===== src/rtl/pixel_window_fetch.sv =====
// pixel_window_fetch
// ------------------
// Walks every centre position of a 32x32 frame in raster order. For each
// centre it reads the 3x3 neighbourhood from the pixel memory's combinational
// read port, one tap per cycle. Neighbours that fall off the image edge are
// zero-padded and are not read. The assembled window is offered to the
// convolution datapath over a valid/ready handshake, together with the
// window's centre coordinates.
//
// Build option:
//   PIXEL_WIN_REUSE_EN - when the centre steps one column to the right within
//   the same row, the two overlapping window columns are shifted left and
//   only the new right-hand column (taps 2,5,8) is fetched. Window contents
//   are the same in both builds; only the latency differs.
//
// Ports:
//   clk, rst             clock; asynchronous active-high reset
//   start                begin a frame pass (sampled only while idle)
//   busy                 high from the first fetch cycle until done
//   done                 one-cycle pulse after the final window handshake
//   read_pixel_signal    read enable to the pixel memory
//   read_pixel_addr      {6'b0, row[4:0], col[4:0]}
//   read_pixel_data      combinational read data from the pixel memory
//   win_valid/win_ready  window handshake
//   win_data             tap k at [PIX_W*k +: PIX_W], k = 3*(dr+1)+(dc+1)
//   win_row, win_col     centre coordinates of the presented window

module pixel_window_fetch #(
  parameter int PIX_W = 48
) (
  input  logic               clk,
  input  logic               rst,
  input  logic               start,
  output logic               busy,
  output logic               done,
  output logic               read_pixel_signal,
  output logic [15:0]        read_pixel_addr,
  input  logic [PIX_W-1:0]   read_pixel_data,
  output logic               win_valid,
  input  logic               win_ready,
  output logic [9*PIX_W-1:0] win_data,
  output logic [4:0]         win_row,
  output logic [4:0]         win_col
);

`ifdef PIXEL_WIN_REUSE_EN
  localparam bit REUSE = 1'b1;
`else
  localparam bit REUSE = 1'b0;
`endif

  typedef enum logic [1:0] {
    IDLE    = 2'd0,
    FETCH   = 2'd1,
    PRESENT = 2'd2
  } state_t;

  state_t     state;
  logic [3:0] tap;         // tap index being fetched this cycle
  logic       shift_mode;  // current window only fetches taps 2,5,8

  // Read request for tap k of the window centred at (row,col):
  // {enable, address}. The sum is formed in 6-bit signed arithmetic, so both
  // -1 and 32 show up with bit 5 set and are treated as off-image.
  function automatic logic [16:0] tap_request(input logic [4:0] row,
                                               input logic [4:0] col,
                                               input logic [3:0] k);
    logic signed [5:0] dr;
    logic signed [5:0] dc;
    logic signed [5:0] r;
    logic signed [5:0] c;
    case (k)
      4'd0, 4'd1, 4'd2: dr = -6'sd1;
      4'd3, 4'd4, 4'd5: dr = 6'sd0;
      default:          dr = 6'sd1;
    endcase
    case (k)
      4'd0, 4'd3, 4'd6: dc = -6'sd1;
      4'd1, 4'd4, 4'd7: dc = 6'sd0;
      default:          dc = 6'sd1;
    endcase
    r = $signed({1'b0, row}) + dr;
    c = $signed({1'b0, col}) + dc;
    if (!r[5] && !c[5]) begin
      tap_request = {1'b1, 6'd0, r[4:0], c[4:0]};
    end else begin
      tap_request = 17'd0;
    end
  endfunction

  logic               last_centre;
  logic               same_row;
  logic [4:0]         next_row;
  logic [4:0]         next_col;
  logic [3:0]         first_tap;
  logic [3:0]         step;
  logic [3:0]         next_tap;
  logic [16:0]        req_next_tap;
  logic [16:0]        req_next_win;
  logic [16:0]        req_frame;
  logic [9*PIX_W-1:0] shifted;

  // Next centre, next tap and the read requests that go with them, so the
  // read enable/address can be loaded into registers one cycle ahead.
  always_comb begin
    last_centre = (win_row == 5'd31) && (win_col == 5'd31);
    same_row    = (win_col != 5'd31);
    if (same_row) begin
      next_row = win_row;
      next_col = win_col + 5'd1;
    end else begin
      next_row = win_row + 5'd1;
      next_col = 5'd0;
    end
    if (REUSE && same_row) begin
      first_tap = 4'd2;
    end else begin
      first_tap = 4'd0;
    end
    if (shift_mode) begin
      step = 4'd3;
    end else begin
      step = 4'd1;
    end
    next_tap     = tap + step;
    req_next_tap = tap_request(win_row, win_col, next_tap);
    req_next_win = tap_request(next_row, next_col, first_tap);
    req_frame    = tap_request(5'd0, 5'd0, 4'd0);
  end

  // Window moved one column left: columns 1,2 become columns 0,1. Column 2
  // keeps stale data until it is refetched.
  always_comb begin
    shifted = win_data;
    for (int m = 0; m < 3; m++) begin
      shifted[PIX_W*(3*m) +: PIX_W]   = win_data[PIX_W*(3*m+1) +: PIX_W];
      shifted[PIX_W*(3*m+1) +: PIX_W] = win_data[PIX_W*(3*m+2) +: PIX_W];
    end
  end

  // Frame walker: IDLE -> FETCH (one tap per cycle) -> PRESENT -> FETCH/IDLE.
  always_ff @(posedge clk or posedge rst) begin
    if (rst) begin
      state             <= IDLE;
      tap               <= 4'd0;
      shift_mode        <= 1'b0;
      busy              <= 1'b0;
      done              <= 1'b0;
      read_pixel_signal <= 1'b0;
      read_pixel_addr   <= 16'd0;
      win_valid         <= 1'b0;
      win_data          <= {(9*PIX_W){1'b0}};
      win_row           <= 5'd0;
      win_col           <= 5'd0;
    end else begin
      done <= 1'b0;
      case (state)
        IDLE: begin
          if (start) begin
            state             <= FETCH;
            busy              <= 1'b1;
            win_row           <= 5'd0;
            win_col           <= 5'd0;
            tap               <= 4'd0;
            shift_mode        <= 1'b0;
            read_pixel_signal <= req_frame[16];
            read_pixel_addr   <= req_frame[15:0];
          end
        end
        FETCH: begin
          // Off-image taps carry no read enable and are loaded with zero.
          if (read_pixel_signal) begin
            win_data[PIX_W*int'(tap) +: PIX_W] <= read_pixel_data;
          end else begin
            win_data[PIX_W*int'(tap) +: PIX_W] <= {PIX_W{1'b0}};
          end
          if (tap == 4'd8) begin
            state             <= PRESENT;
            win_valid         <= 1'b1;
            read_pixel_signal <= 1'b0;
            read_pixel_addr   <= 16'd0;
          end else begin
            tap               <= next_tap;
            read_pixel_signal <= req_next_tap[16];
            read_pixel_addr   <= req_next_tap[15:0];
          end
        end
        PRESENT: begin
          if (win_ready) begin
            win_valid <= 1'b0;
            if (last_centre) begin
              state <= IDLE;
              busy  <= 1'b0;
              done  <= 1'b1;
            end else begin
              state             <= FETCH;
              win_row           <= next_row;
              win_col           <= next_col;
              tap               <= first_tap;
              shift_mode        <= REUSE && same_row;
              read_pixel_signal <= req_next_win[16];
              read_pixel_addr   <= req_next_win[15:0];
              if (REUSE && same_row) begin
                win_data <= shifted;
              end
            end
          end
        end
        default: begin
          state             <= IDLE;
          busy              <= 1'b0;
          win_valid         <= 1'b0;
          read_pixel_signal <= 1'b0;
          read_pixel_addr   <= 16'd0;
        end
      endcase
    end
  end

endmodule


===== config.mk =====
export PLATFORM = asap7
export DESIGN_NAME = pixel_window_fetch
export DESIGN_NICKNAME = d
export VERILOG_FILES = /design/src/rtl/pixel_window_fetch.sv
export SDC_FILE = /design/constraint.sdc
export NUM_CORES = 1
export LEC_CHECK = 0
export BUFFER_PORTS_ARGS = -buffer_cell BUFx2_ASAP7_75t_R
export CAP_MARGIN = 15
export CORE_MARGIN = 1
export CORE_UTILIZATION = 47
export CORNER = BC
export CTS_BUF_LIST = BUFx8_ASAP7_75t_R
export DETAILED_ROUTE_END_ITERATION = 10
export GPL_ROUTABILITY_DRIVEN = 0
export PLACE_DENSITY = 0.76
export SLEW_MARGIN = 5
export SYNTH_ARGS = -nofsm -noshare
export SYNTH_HDL_FRONTEND = slang
export SYNTH_SLANG_ARGS = --single-unit

===== constraint.sdc =====
# times in ps, capacitances in fF
create_clock -name clk -period 1230 [get_ports clk]
set_clock_uncertainty 5 [all_clocks]
set_input_delay 0 -clock clk [delete_from_list [all_inputs] [get_ports clk]]
set_output_delay 0 -clock clk [all_outputs]
set_load 0.5 [all_outputs]

==> key figures, run 1 <==
Run status
  – Outcome: finished clean

Clocking
  – Resized cells post-CTS: 0
  – CTS clk-pin slew, worst paths: approximately 12 ps
  – # Post-CTS Setup Buffers: 0
  – # hold bufs at CTS: approximately 240
  – Worst skew pair latency: between 60 and 70 ps
  – CTS root buf: BUFx8
  – H-tree Lvls: 2
  – CTS sink cnt: between 400 and 500
  – CTS Buffer Depth: 3
  – CTS tree: built
  – TritonCTS Buffers: 52

Logic synthesis
  – Largest family of logic cells by synthesized area: compound AO/OA/AOI/OAI gates
  – Area contributors post-synth: DFFASRHQNx1 56%, OAI22x1 14%, INVx1 6.9%
  – Biggest area consumer among synthesized cells: DFFASRHQNx1
  – Top cells by instance count after synthesis: 492 x INVx1, 462 x DFFASRHQNx1, 309 x OAI22x1, 143 x AO21x1, 110 x BUFx2
  – Synth Area per Inst: between 0.15 and 0.2 um2
  – Compound-Gate Fraction of Synth Area: between 20% and 30%
  – Synthesized area: about 310 um2
  – Yosys warns: 1
  – Adder-cell share of the synthesized area: less than 1%
  – Post-synthesis instance total: approximately 2000
  – FF+latch count, synth: 462
  – Xor and xnor fraction of the mapped netlist area: less than 1%
  – Top_reg_cell synth: DFFASRHQNx1
  – Top-count cell post-synth: INVx1
  – Sequential fraction of the synthesis area: approximately 56%
  – Ys async rst share: 100.0%
  – Fraction of the mapped netlist area in simple logic gates: about 7.4%
  – Share of Yosys cell area claimed by the top area cell type: between 50% and 60%
  – Synth unique cells: 44

Pwr
  – Clock Power Share: around 16%
  – Leakage: around 170 nW
  – VDD IR-drop max: roughly 2300 uV
  – Pwr per Cell Area: 7033 nW/um2
  – Internal Power: about 0.0016 W
  – Comb pwr share: 49.1%
  – Switching Fraction: roughly 42%
  – Share of power burned in registers: between 30% and 40%
  – Pwr Total: approximately 0.0028 W
  – Net Sw Power: ~0.0012 W

Die
  – Die area: 773.9 um2
  – Starting density of the core: a little under half
  – Std cell rows: 95
  – Die width: between 20 and 30 um
  – Core area: 660.7 um2
  – Die H: 27.82 um
  – Number of placed I/O pins: just over 500

Job
  – Max Cap Viol: 0

Setup path
  – Critical Path Max Stage Delay: around 110 ps
  – Reg2Reg Depth: 6
  – Family with the most delay on the worst path: simple AND/OR/NAND/NOR gates
  – CP max stage cell: AND3x1
  – Critical path cell sequence: INVx1 -> AND3x1 -> AND3x2 -> NAND2x2 -> BUFx3 -> OAI22x1
  – Worst Path Arrival: just under 600 ps
  – Crit path kind: register to register
  – Critical-path maximum fanout: 38
  – CP Capture Type: register
  – Buf/Inv on CP: 2
  – Startpoint types: register
  – Critical R2R Capture: win_data[372]
  – Req. time, crit path: approximately 1300 ps
  – Register-to-register setup slack: approximately 690 ps
  – Crit Reg-Reg Startpoint: tap[1]

Placed design
  – HPWL after DPL: roughly 7300 um
  – Buffers on Ports: 507

Route
  – Avg WL per Cell: 3.037 um
  – DR vias: 25970
  – Antenna-violating nets left: 0
  – DRC viols: 0
  – Drt first pass iters: 4
  – Vias per std cell: ~7.6
  – Routed WL: roughly 10000 um
  – DRT iter0 DRCs: 720

Timing
  – Final slew viol count: 0
  – Least-Margin Pin Slew: around 320 ps
  – Max Clock Freq: about 1900 MHz
  – Worst slew margin: 0.3626%
  – Tcrit/Tclk final: between 40% and 50%
  – Final hold vios: 0
  – Total negative slack: 0 ps
  – Hold WS: about 4.6 ps
  – RSZ-0062 raised after global routing: no
  – Min Tclk post-route: around 540 ps
  – Final setup viols: 0

Worst hold path
  – Worst min-delay path endpoint: win_data[15]
  – Hold_sp: read_pixel_data[15]
  – Worst hold path depth: 6
  – Hold WC Path Type: input pin to register

Global route
  – GRT Total Usage: between 10% and 20%
  – Vias in the first global route: ~23000
  – Total gr overflow: 0
  – First-pass GRT wire length: 14460 um
  – Largest net degree at the start of global routing: approximately 120

Final layout
  – Share of layout cells above drive strength 1: between 30% and 40%
  – NumNets Final: approximately 3200
  – Antenna diodes: 0
  – Layout area overhead: 27.67%
-- worst register-to-register path, stage by stage (launching register included) --
cell,delay (ps)
DFFASRHQNx1,72
INVx1,98
AND3x1,118
AND3x2,63
NAND2x2,30
BUFx3,34
OAI22x1,99
-- how the worst max path moves through the flow --
stage / startpoint / to / slack (ps) / cells after the start
final: tap[1] / win_data[372] / 693 / 6
after global routing: tap[1] / win_data[374] / 702 / 6
after CTS: tap[1] / win_data[291] / 677 / 6
after detailed placement: tap[1] / win_data[332] / 690 / 5
after global placement: tap[1] / win_data[320] / 704 / 5
after floorplan: rst / busy / 337 / 1
-- cells in the final DEF (no fill, tap or decap), types with 3 or more instances in the layout --
cell type    synthesis  routed
DFFASRHQNx1        462     462
NAND2x2              1       5
XNOR2x2             11      11
AOI22x1             66      66
TIELOx1              1       6
AND4x1              10       9
OAI22x1            309     309
TIEHIx1              1     462
OA21x2              21      21
INVx2                0       4
AO21x1             143     143
INVx1              492     505
AND3x1              67      65
OAI21x1              7       7
BUFx2              110     753
NAND2x1             22      18
OR3x1               18      17
AO22x1              52      52
AOI21x1              8       8
NOR2x1              21      21
AO221x1              6       6
BUFx8                0      67
BUFx6f               4       3
OR4x1                3       3
BUFx3               26      12
AND2x2              87      87
OR2x2                5       5
-- routing by layer --
layer / global-route usage (%) / wire length [um]
M2: 33.79 / 2959
M3: 32.12 / 5072
M4: 6.313 / 1823
M5: 3.801 / 468
M6: 0.07218 / 7
M7: 0 / 0
-- state kept, by name, summed over array words and instances (netlist names) --
register / cells
read_pixel_addr: 10
state: 2
busy: 1
done: 1
win_valid: 1
read_pixel_signal: 1
win_row: 5
tap: 4
win_col: 5
win_data: 432
-- metrics by stage --
step	instance area (um2)	utilization (%)	worst slack (ps)	cells
2_1_floorplan	333.7	-	336.6	2448
3_3_place_gp	368.2	55.74	703.6	3064
3_5_place_dp	368.7	55.80	689.7	3066
4_1_cts	399.2	60.43	676.6	3397
5_1_grt	400.0	60.55	702.1	3401
6_report	400.0	60.55	692.7	3401
-- kinds of logic after synthesis --
logic type / after synthesis
compound gates: 618
xor+xnor: 12
fa+ha+maj: 2
buf+inv: 638
flops: 462
other cells: 2
simple gates: 248
-- cell type report --
| cell class | count | area [um2] |
|---|---|---|
| timing repair buffer | 772 | 57.46 |
| fill | 3246 | 260.7 |
| inverter | 494 | 21.71 |
| sequential | 462 | 175.1 |
| multi-input combinational | 880 | 105.5 |
| clock buffer | 67 | 11.72 |
| clock inverter | 20 | 1.050 |
| tie | 468 | 20.47 |
| tap | 238 | 6.940 |
-- power groups by stage --
stage | Combinational (W) | Sequential [W] | Clock, W
2_1_floorplan | 0.000903 | 0.000966 | 0
4_1_cts | 0.00136 | 0.000976 | 0.000451
6_report | 0.00138 | 0.000980 | 0.000453
3_5_place_dp | 0.00131 | 0.000987 | 0
5_1_grt | 0.00142 | 0.000989 | 0.000470
3_3_place_gp | 0.00129 | 0.000981 | 0
Power figures use the tool's default switching activity.
==> inputs of run 2 (changes only) <==
--- a/config.mk
+++ b/config.mk
@@ -13,7 +13,7 @@
 export CTS_BUF_LIST = BUFx8_ASAP7_75t_R
 export DETAILED_ROUTE_END_ITERATION = 10
 export GPL_ROUTABILITY_DRIVEN = 0
-export PLACE_DENSITY = 0.76
+export PLACE_DENSITY = 0.79
 export SLEW_MARGIN = 5
 export SYNTH_ARGS = -nofsm -noshare
 export SYNTH_HDL_FRONTEND = slang
==> constraint.sdc (replaced) <==
# times in ps, capacitances in fF
create_clock -name clk -period 440 [get_ports clk]
set_clock_uncertainty 5 [all_clocks]
set_input_delay 0 -clock clk [delete_from_list [all_inputs] [get_ports clk]]
set_output_delay 0 -clock clk [all_outputs]
set_load 0.5 [all_outputs]
==> key figures, run 2 (synthesis results as in run 1) <==
Clocking
  – CTS sink cnt: 462 (unchanged)
  – CTS root buf: BUFx8 (unchanged)
  – H-tree Lvls: 2 (unchanged)
  – CTS clk-pin slew, worst paths: 13 ps (was 12 ps)
  – Worst skew pair latency: 68 ps (about the same)
  – # hold bufs at CTS: 255 (was 244)
  – CTS Buffer Depth: 3 (unchanged)
  – Resized cells post-CTS: 0 (unchanged)
  – # Post-CTS Setup Buffers: 0 (unchanged)
  – CTS tree: built (unchanged)
  – TritonCTS Buffers: 51 (was 52)

Timing
  – Worst slew margin: 3.906% (was 0.3626%)
  – Total negative slack: 0 ps (unchanged)
  – RSZ-0062 raised after global routing: no (unchanged)
  – Max Clock Freq: 2362 MHz (was 1861 MHz)
  – Tcrit/Tclk final: 96.21% (was 43.69%)
  – Least-Margin Pin Slew: 307.5 ps (was 318.8 ps)
  – Final slew viol count: 0 (unchanged)
  – Final hold vios: 0 (unchanged)
  – Final setup viols: 0 (unchanged)
  – Min Tclk post-route: 423.3 ps (was 537.3 ps)

Route
  – Antenna-violating nets left: 0 (unchanged)
  – Routed WL: 10430 um (was 10330 um)
  – DRT iter0 DRCs: 824 (was 720)
  – Vias per std cell: 7.589 (was 7.637)
  – DRC viols: 0 (unchanged)
  – Drt first pass iters: 4 (unchanged)
  – DR vias: 26020 (was 25970)
  – Avg WL per Cell: 3.041 um (was 3.037 um)

Global route
  – GRT Total Usage: 15.70% (was 15.45%)
  – Total gr overflow: 0 (unchanged)
  – Largest net degree at the start of global routing: 98 (was 123)
  – Vias in the first global route: 23030 (was 22520)
  – First-pass GRT wire length: 14770 um (was 14460 um)

Final layout
  – Most frequent cells in the layout: 762 x BUFx2, 508 x INVx1, 462 x DFFASRHQNx1, 462 x TIEHIx1, 309 x OAI22x1 (was 753 x BUFx2, 505 x INVx1, 462 x DFFASRHQNx1, 462 x TIEHIx1, 309 x OAI22x1)
  – NumNets Final: 3202 (was 3184)
  – Cell area after layout: 401.3 um2 (was 400.0 um2)
  – Biggest register: win_data (unchanged)
  – Antenna diodes: 0 (unchanged)
  – Max reg flops: 432 (unchanged)
  – Share of layout cells above drive strength 1: 31.84% (was 31.33%)
  – Commonest non-fill, non-tap cell in the layout: BUFx2 (unchanged)
  – Layout area overhead: 28.07% (was 27.67%)
  – Top Registers: win_data (432), read_pixel_addr (10) (unchanged)

Die
  – Std cell rows: 95 (unchanged)
  – Starting density of the core: 47.42% (unchanged)
  – Number of placed I/O pins: 514 (unchanged)
  – Core area: 660.7 um2 (unchanged)
  – Die width: 27.82 um (unchanged)
  – Die H: 27.82 um (unchanged)
  – Die area: 773.9 um2 (unchanged)

Setup path
  – Worst Path Arrival: 468 ps (was 582 ps)
  – Family with the most delay on the worst path: simple AND/OR/NAND/NOR gates (unchanged)
  – Crit path kind: register to register (unchanged)
  – CP startpoint: tap[0] (was tap[1])
  – Critical path cell sequence: INVx1 -> AND2x2 -> AND2x2 -> NAND2x2 -> OAI22x1 (was INVx1 -> AND3x1 -> AND3x2 -> NAND2x2 -> BUFx3 -> OAI22x1)
  – Startpoint types: register (unchanged)
  – Buf/Inv on CP: 1 (was 2)
  – CP Capture Type: register (unchanged)
  – Critical Path Max Stage Delay: 69 ps (was 114 ps)
  – Req. time, crit path: 485 ps (was 1275 ps)
  – CP max stage cell: NAND2x2 (was AND3x1)
  – Critical-path maximum fanout: 48 (was 38)
  – Crit Reg-Reg Startpoint: tap[0] (was tap[1])
  – CP dominant cell by count: AND2x2

Job
  – Max Cap Viol: 0 (unchanged)

Run status
  – Outcome: finished clean (unchanged)

Placed design
  – Buffers on Ports: 507 (unchanged)
  – HPWL after DPL: 7443 um (was 7277 um)
  – Placement Cell Area: 369.8 um2 (was 368.7 um2)

Pwr
  – Pwr per Cell Area: 19560 nW/um2 (was 7033 nW/um2)
  – VDD IR-drop max: 6488 uV (was 2257 uV)
  – Leakage: 169.7 nW (was 169.0 nW)

Worst hold path
  – Hold WC Path Type: input pin to register (unchanged)
  – Hold_sp: read_pixel_data[37] (was read_pixel_data[15])
run 2: final timing paths:
check                      depth (start not counted)             to  slack (ps)
setup / recovery                                   5   win_data[77]          17
hold / removal                                     6  win_data[261]           8
setup reg to reg                                   5   win_data[77]          17
hold reg to reg                                    1  win_data[377]          34
max in group asynchronous                          7   win_data[11]         334
min in group asynchronous                          7   win_data[87]          13
run 2: cell type report:
type / instances / area (um2)
sequential: 462 / 175.1
multi-input combinational: 880 / 105.5
clock inverter: 33 / 1.837
clock buffer: 63 / 11.02
tap: 238 / 6.940
inverter: 494 / 21.83
tie: 468 / 20.47
fill: 3127 / 259.4
timing repair buffer: 791 / 58.50
run 2: power breakdown:
group / switching, W / internal [W]
combinational: 0.00221 / 0.00163
sequential: 0.000492 / 0.00226
clock: 0.000587 / 0.000666
total: 0.00329 / 0.00455
run 2: per-layer routing:
layer / wire length, um / up-vias / GRT usage (%)
M5: 564 / 14 / 4.622
M7: 0 / - / 0
M2: 2872 / 14080 / 33.88
M1: - / 8409 / -
M4: 1883 / 539 / 6.383
M3: 5102 / 2972 / 32.46
M6: 6 / 4 / 0
run 2: worst reg2reg max path, delay by kind of cell (launching register included):
kind / cells / stage delay [ps]
buf+inv: 1 / 44
simple gates: 3 / 183
compound gates: 1 / 106
flops: 1 / 66
run 2: through the flow:
stage / power [W] / std cells / util, % / hold slack [ps] / setup slack, ps
finish: 0.007847 / 3429 / 60.73 / 7.565 / 16.69
global route: 0.008043 / 3429 / 60.73 / 5.482 / 16.01
CTS: 0.007780 / 3429 / 60.73 / 2.015 / 28.94
detailed placement: 0.006398 / 3078 / 55.97 / 9.213 / 45.28
global placement: 0.006341 / 3078 / 55.97 / 8.844 / 56.23
floorplan: 0.005197 / 2448 / - / -6.215 / 144.1
==> inputs of run 3 (changes only) <==
--- a/config.mk
+++ b/config.mk
@@ -7,13 +7,15 @@
 export LEC_CHECK = 0
 export BUFFER_PORTS_ARGS = -buffer_cell BUFx2_ASAP7_75t_R
 export CAP_MARGIN = 15
+export CELL_PAD_IN_SITES_DETAIL_PLACEMENT = 0
+export CELL_PAD_IN_SITES_GLOBAL_PLACEMENT = 1
 export CORE_MARGIN = 1
-export CORE_UTILIZATION = 47
+export CORE_UTILIZATION = 42
 export CORNER = BC
 export CTS_BUF_LIST = BUFx8_ASAP7_75t_R
 export DETAILED_ROUTE_END_ITERATION = 10
 export GPL_ROUTABILITY_DRIVEN = 0
-export PLACE_DENSITY = 0.79
+export PLACE_DENSITY = 0.85
 export SLEW_MARGIN = 5
 export SYNTH_ARGS = -nofsm -noshare
 export SYNTH_HDL_FRONTEND = slang
==> key figures, run 3 (synthesis results as in run 1) <==
Run status
  – Outcome: finished clean (unchanged)

Setup path
  – Critical R2R Capture: win_data[102] (was win_data[77])
  – Reg2Reg Depth: 8 (was 5)
  – Crit Reg-Reg Startpoint: tap[1] (was tap[0])
  – CP Capture Type: register (unchanged)
  – Worst Path Arrival: 436 ps (was 468 ps)
  – Critical-path maximum fanout: 21 (was 48)
  – Crit path kind: register to register (unchanged)
  – Startpoint types: register (unchanged)
  – Family with the most delay on the worst path: buffers and inverters (was simple AND/OR/NAND/NOR gates)
  – Req. time, crit path: 489 ps (was 485 ps)
  – CP Depth: 8 (was 5)
  – Buf/Inv on CP: 4 (was 1)
  – Register-to-register setup slack: 52 ps (was 17 ps)
  – Critical path cell sequence: INVx1 -> AND2x2 -> BUFx3 -> AND2x2 -> NAND2x2 -> BUFx6f -> OAI22x1 -> BUFx2 (was INVx1 -> AND2x2 -> AND2x2 -> NAND2x2 -> OAI22x1)
  – CP max stage cell: DFFASRHQNx1 (was NAND2x2)
  – CP dominant cell by count: AND2x2 (unchanged)
  – Critical Path Max Stage Delay: 73 ps (was 69 ps)

Die
  – Die width: 29.31 um (was 27.82 um)
  – Number of placed I/O pins: 514 (unchanged)
  – Core area: 736.3 um2 (was 660.7 um2)
  – Die area: 859.3 um2 (was 773.9 um2)
  – Starting density of the core: 42.55% (was 47.42%)
  – Std cell rows: 100 (was 95)
  – Die H: 29.31 um (was 27.82 um)

Clocking
  – CTS sink cnt: 462 (unchanged)
  – H-tree Lvls: 2 (unchanged)
  – CTS clk-pin slew, worst paths: 12 ps (was 13 ps)
  – CTS Buffer Depth: 3 (unchanged)
  – CTS tree: built (unchanged)
  – Worst skew pair latency: 70 ps (was 68 ps)
  – TritonCTS Buffers: 52 (was 51)
  – CTS root buf: BUFx8 (unchanged)

Route
  – Avg WL per Cell: 3.074 um (was 3.041 um)
  – Antenna-violating nets left: 0 (unchanged)
  – DRT iter0 DRCs: 643 (was 824)
  – DRC viols: 0 (unchanged)
  – Vias per std cell: 7.556 (was 7.589)
  – DR vias: 25950 (was 26020)
  – Routed WL: 10560 um (was 10430 um)
  – Drt first pass iters: 4 (unchanged)

Pwr
  – Pwr per Cell Area: 19580 nW/um2 (was 19560 nW/um2)
  – VDD IR-drop max: 7959 uV (was 6488 uV)
  – Leakage: 170.7 nW (was 169.7 nW)

Timing
  – Least-Margin Pin Slew: 199.6 ps (was 307.5 ps)
  – Final hold vios: 0 (unchanged)
  – Worst slew margin: 37.64% (was 3.906%)
  – Max Clock Freq: 2580 MHz (was 2362 MHz)
  – Min Tclk post-route: 387.7 ps (was 423.3 ps)
  – Total negative slack: 0 ps (unchanged)
  – RSZ-0062 raised after global routing: no (unchanged)
  – Final slew viol count: 0 (unchanged)
  – Hold WS: 2.831 ps (was 7.565 ps)
  – Tcrit/Tclk final: 88.10% (was 96.21%)
  – Final setup viols: 0 (unchanged)

Global route
  – Vias in the first global route: 22570 (was 23030)
  – GRT Total Usage: 14.18% (was 15.70%)
  – M3 usage: 28.96% (was 32.46%)
  – GRT Max-Usage Layer: M2 (unchanged)
  – GR Layer Usage M4: 5.713% (was 6.383%)
  – First-pass GRT wire length: 14830 um (was 14770 um)
  – Largest net degree at the start of global routing: 86 (was 98)
  – Total gr overflow: 0 (unchanged)
  – Routing usage on M2: 31.62% (was 33.88%)

Job
  – Max Cap Viol: 0 (unchanged)

Worst hold path
  – Hold_sp: read_pixel_data[11] (was read_pixel_data[37])
  – Hold WC Path Type: input pin to register (unchanged)
  – Worst min-delay path endpoint: win_data[11] (was win_data[261])
  – Worst hold path depth: 6 (unchanged)

Placed design
  – Buffers on Ports: 507 (unchanged)
  – HPWL after DPL: 7646 um (was 7443 um)
  – Placed insts: 3094 (was 3078)

Final layout
  – Share of layout cells above drive strength 1: 31.76% (was 31.84%)
  – Commonest non-fill, non-tap cell in the layout: BUFx2 (unchanged)
  – NumNets Final: 3202 (unchanged)
  – Biggest register: win_data (unchanged)
  – Fin cells: 3434 (was 3429)
  – Layout area overhead: 28.41% (was 28.07%)
  – Max reg flops: 432 (unchanged)
  – Most frequent cells in the layout: 757 x BUFx2, 505 x INVx1, 462 x DFFASRHQNx1, 462 x TIEHIx1, 309 x OAI22x1 (was 762 x BUFx2, 508 x INVx1, 462 x DFFASRHQNx1, 462 x TIEHIx1, 309 x OAI22x1)
  – Top Registers: win_data (432), read_pixel_addr (10) (unchanged)
  – # fillers: 3758 (was 3127)
  – Antenna diodes: 0 (unchanged)
-- run 3: repair_timing --
action / CTS / global route
setup endpoints to repair: 0 / 0
setup buffers: 0 / 0
hold buffers: 251 / 0
hold endpoints to repair: 525 / 0
-- run 3: area by class of cell --
class                           instances  area [um2]  area share (%)
Sequential cell                       462       175.1           43.53
Multi-Input combinational cell        880       105.5           26.23
Timing Repair Buffer                  790       58.68           14.59
Inverter                              494       21.83           5.425
Tie cell                              468       20.47           5.088
Clock buffer                           69       12.07           3.000
Tap cell                              251       7.319           1.819
Clock inverter                         20       1.298          0.3225
-- run 3: worst min-delay path: stages --
cell and delay [ps]:
BUFx2 10, BUFx2 12, BUFx2 16, BUFx2 21, AND3x1 14, AO21x1 13
-- run 3: how the worst max path moves through the flow --
stage	start	to	slack, ps
final	tap[1]	win_data[102]	52
after global routing	tap[1]	win_data[102]	51
after CTS	tap[1]	win_data[102]	65
after detailed placement	tap[1]	win_data[108]	85
after global placement	tap[1]	win_data[109]	90
after floorplan	rst	busy	144
-- run 3: metrics by stage --
step	cell area [um2]	total power [W]	setup slack (ps)	utilization (%)
2_1_floorplan	333.7	0.005197	144.1	-
3_3_place_gp	370.6	0.006380	90.33	50.33
3_5_place_dp	370.6	0.006421	84.81	50.33
4_1_cts	402.4	0.007838	65.38	54.65
5_1_grt	402.4	0.008089	50.68	54.65
6_report	402.4	0.007878	52.34	54.65
-- run 3: per-layer routing --
| metal | vias to the layer above | wire length (um) |
|---|---|---|
| M4 | 463 | 1642 |
| M7 | - | 0 |
| M5 | 4 | 443 |
| M1 | 8401 | - |
| M6 | 0 | 0 |
| M2 | 14470 | 3312 |
| M3 | 2606 | 5157 |
-- run 3: power by group --
part	total [W]	internal [W]	switching, W
Clock	0.00129	0.000718	0.000576
Combinational	0.00384	0.00162	0.00222
Sequential	0.00274	0.00226	0.000481
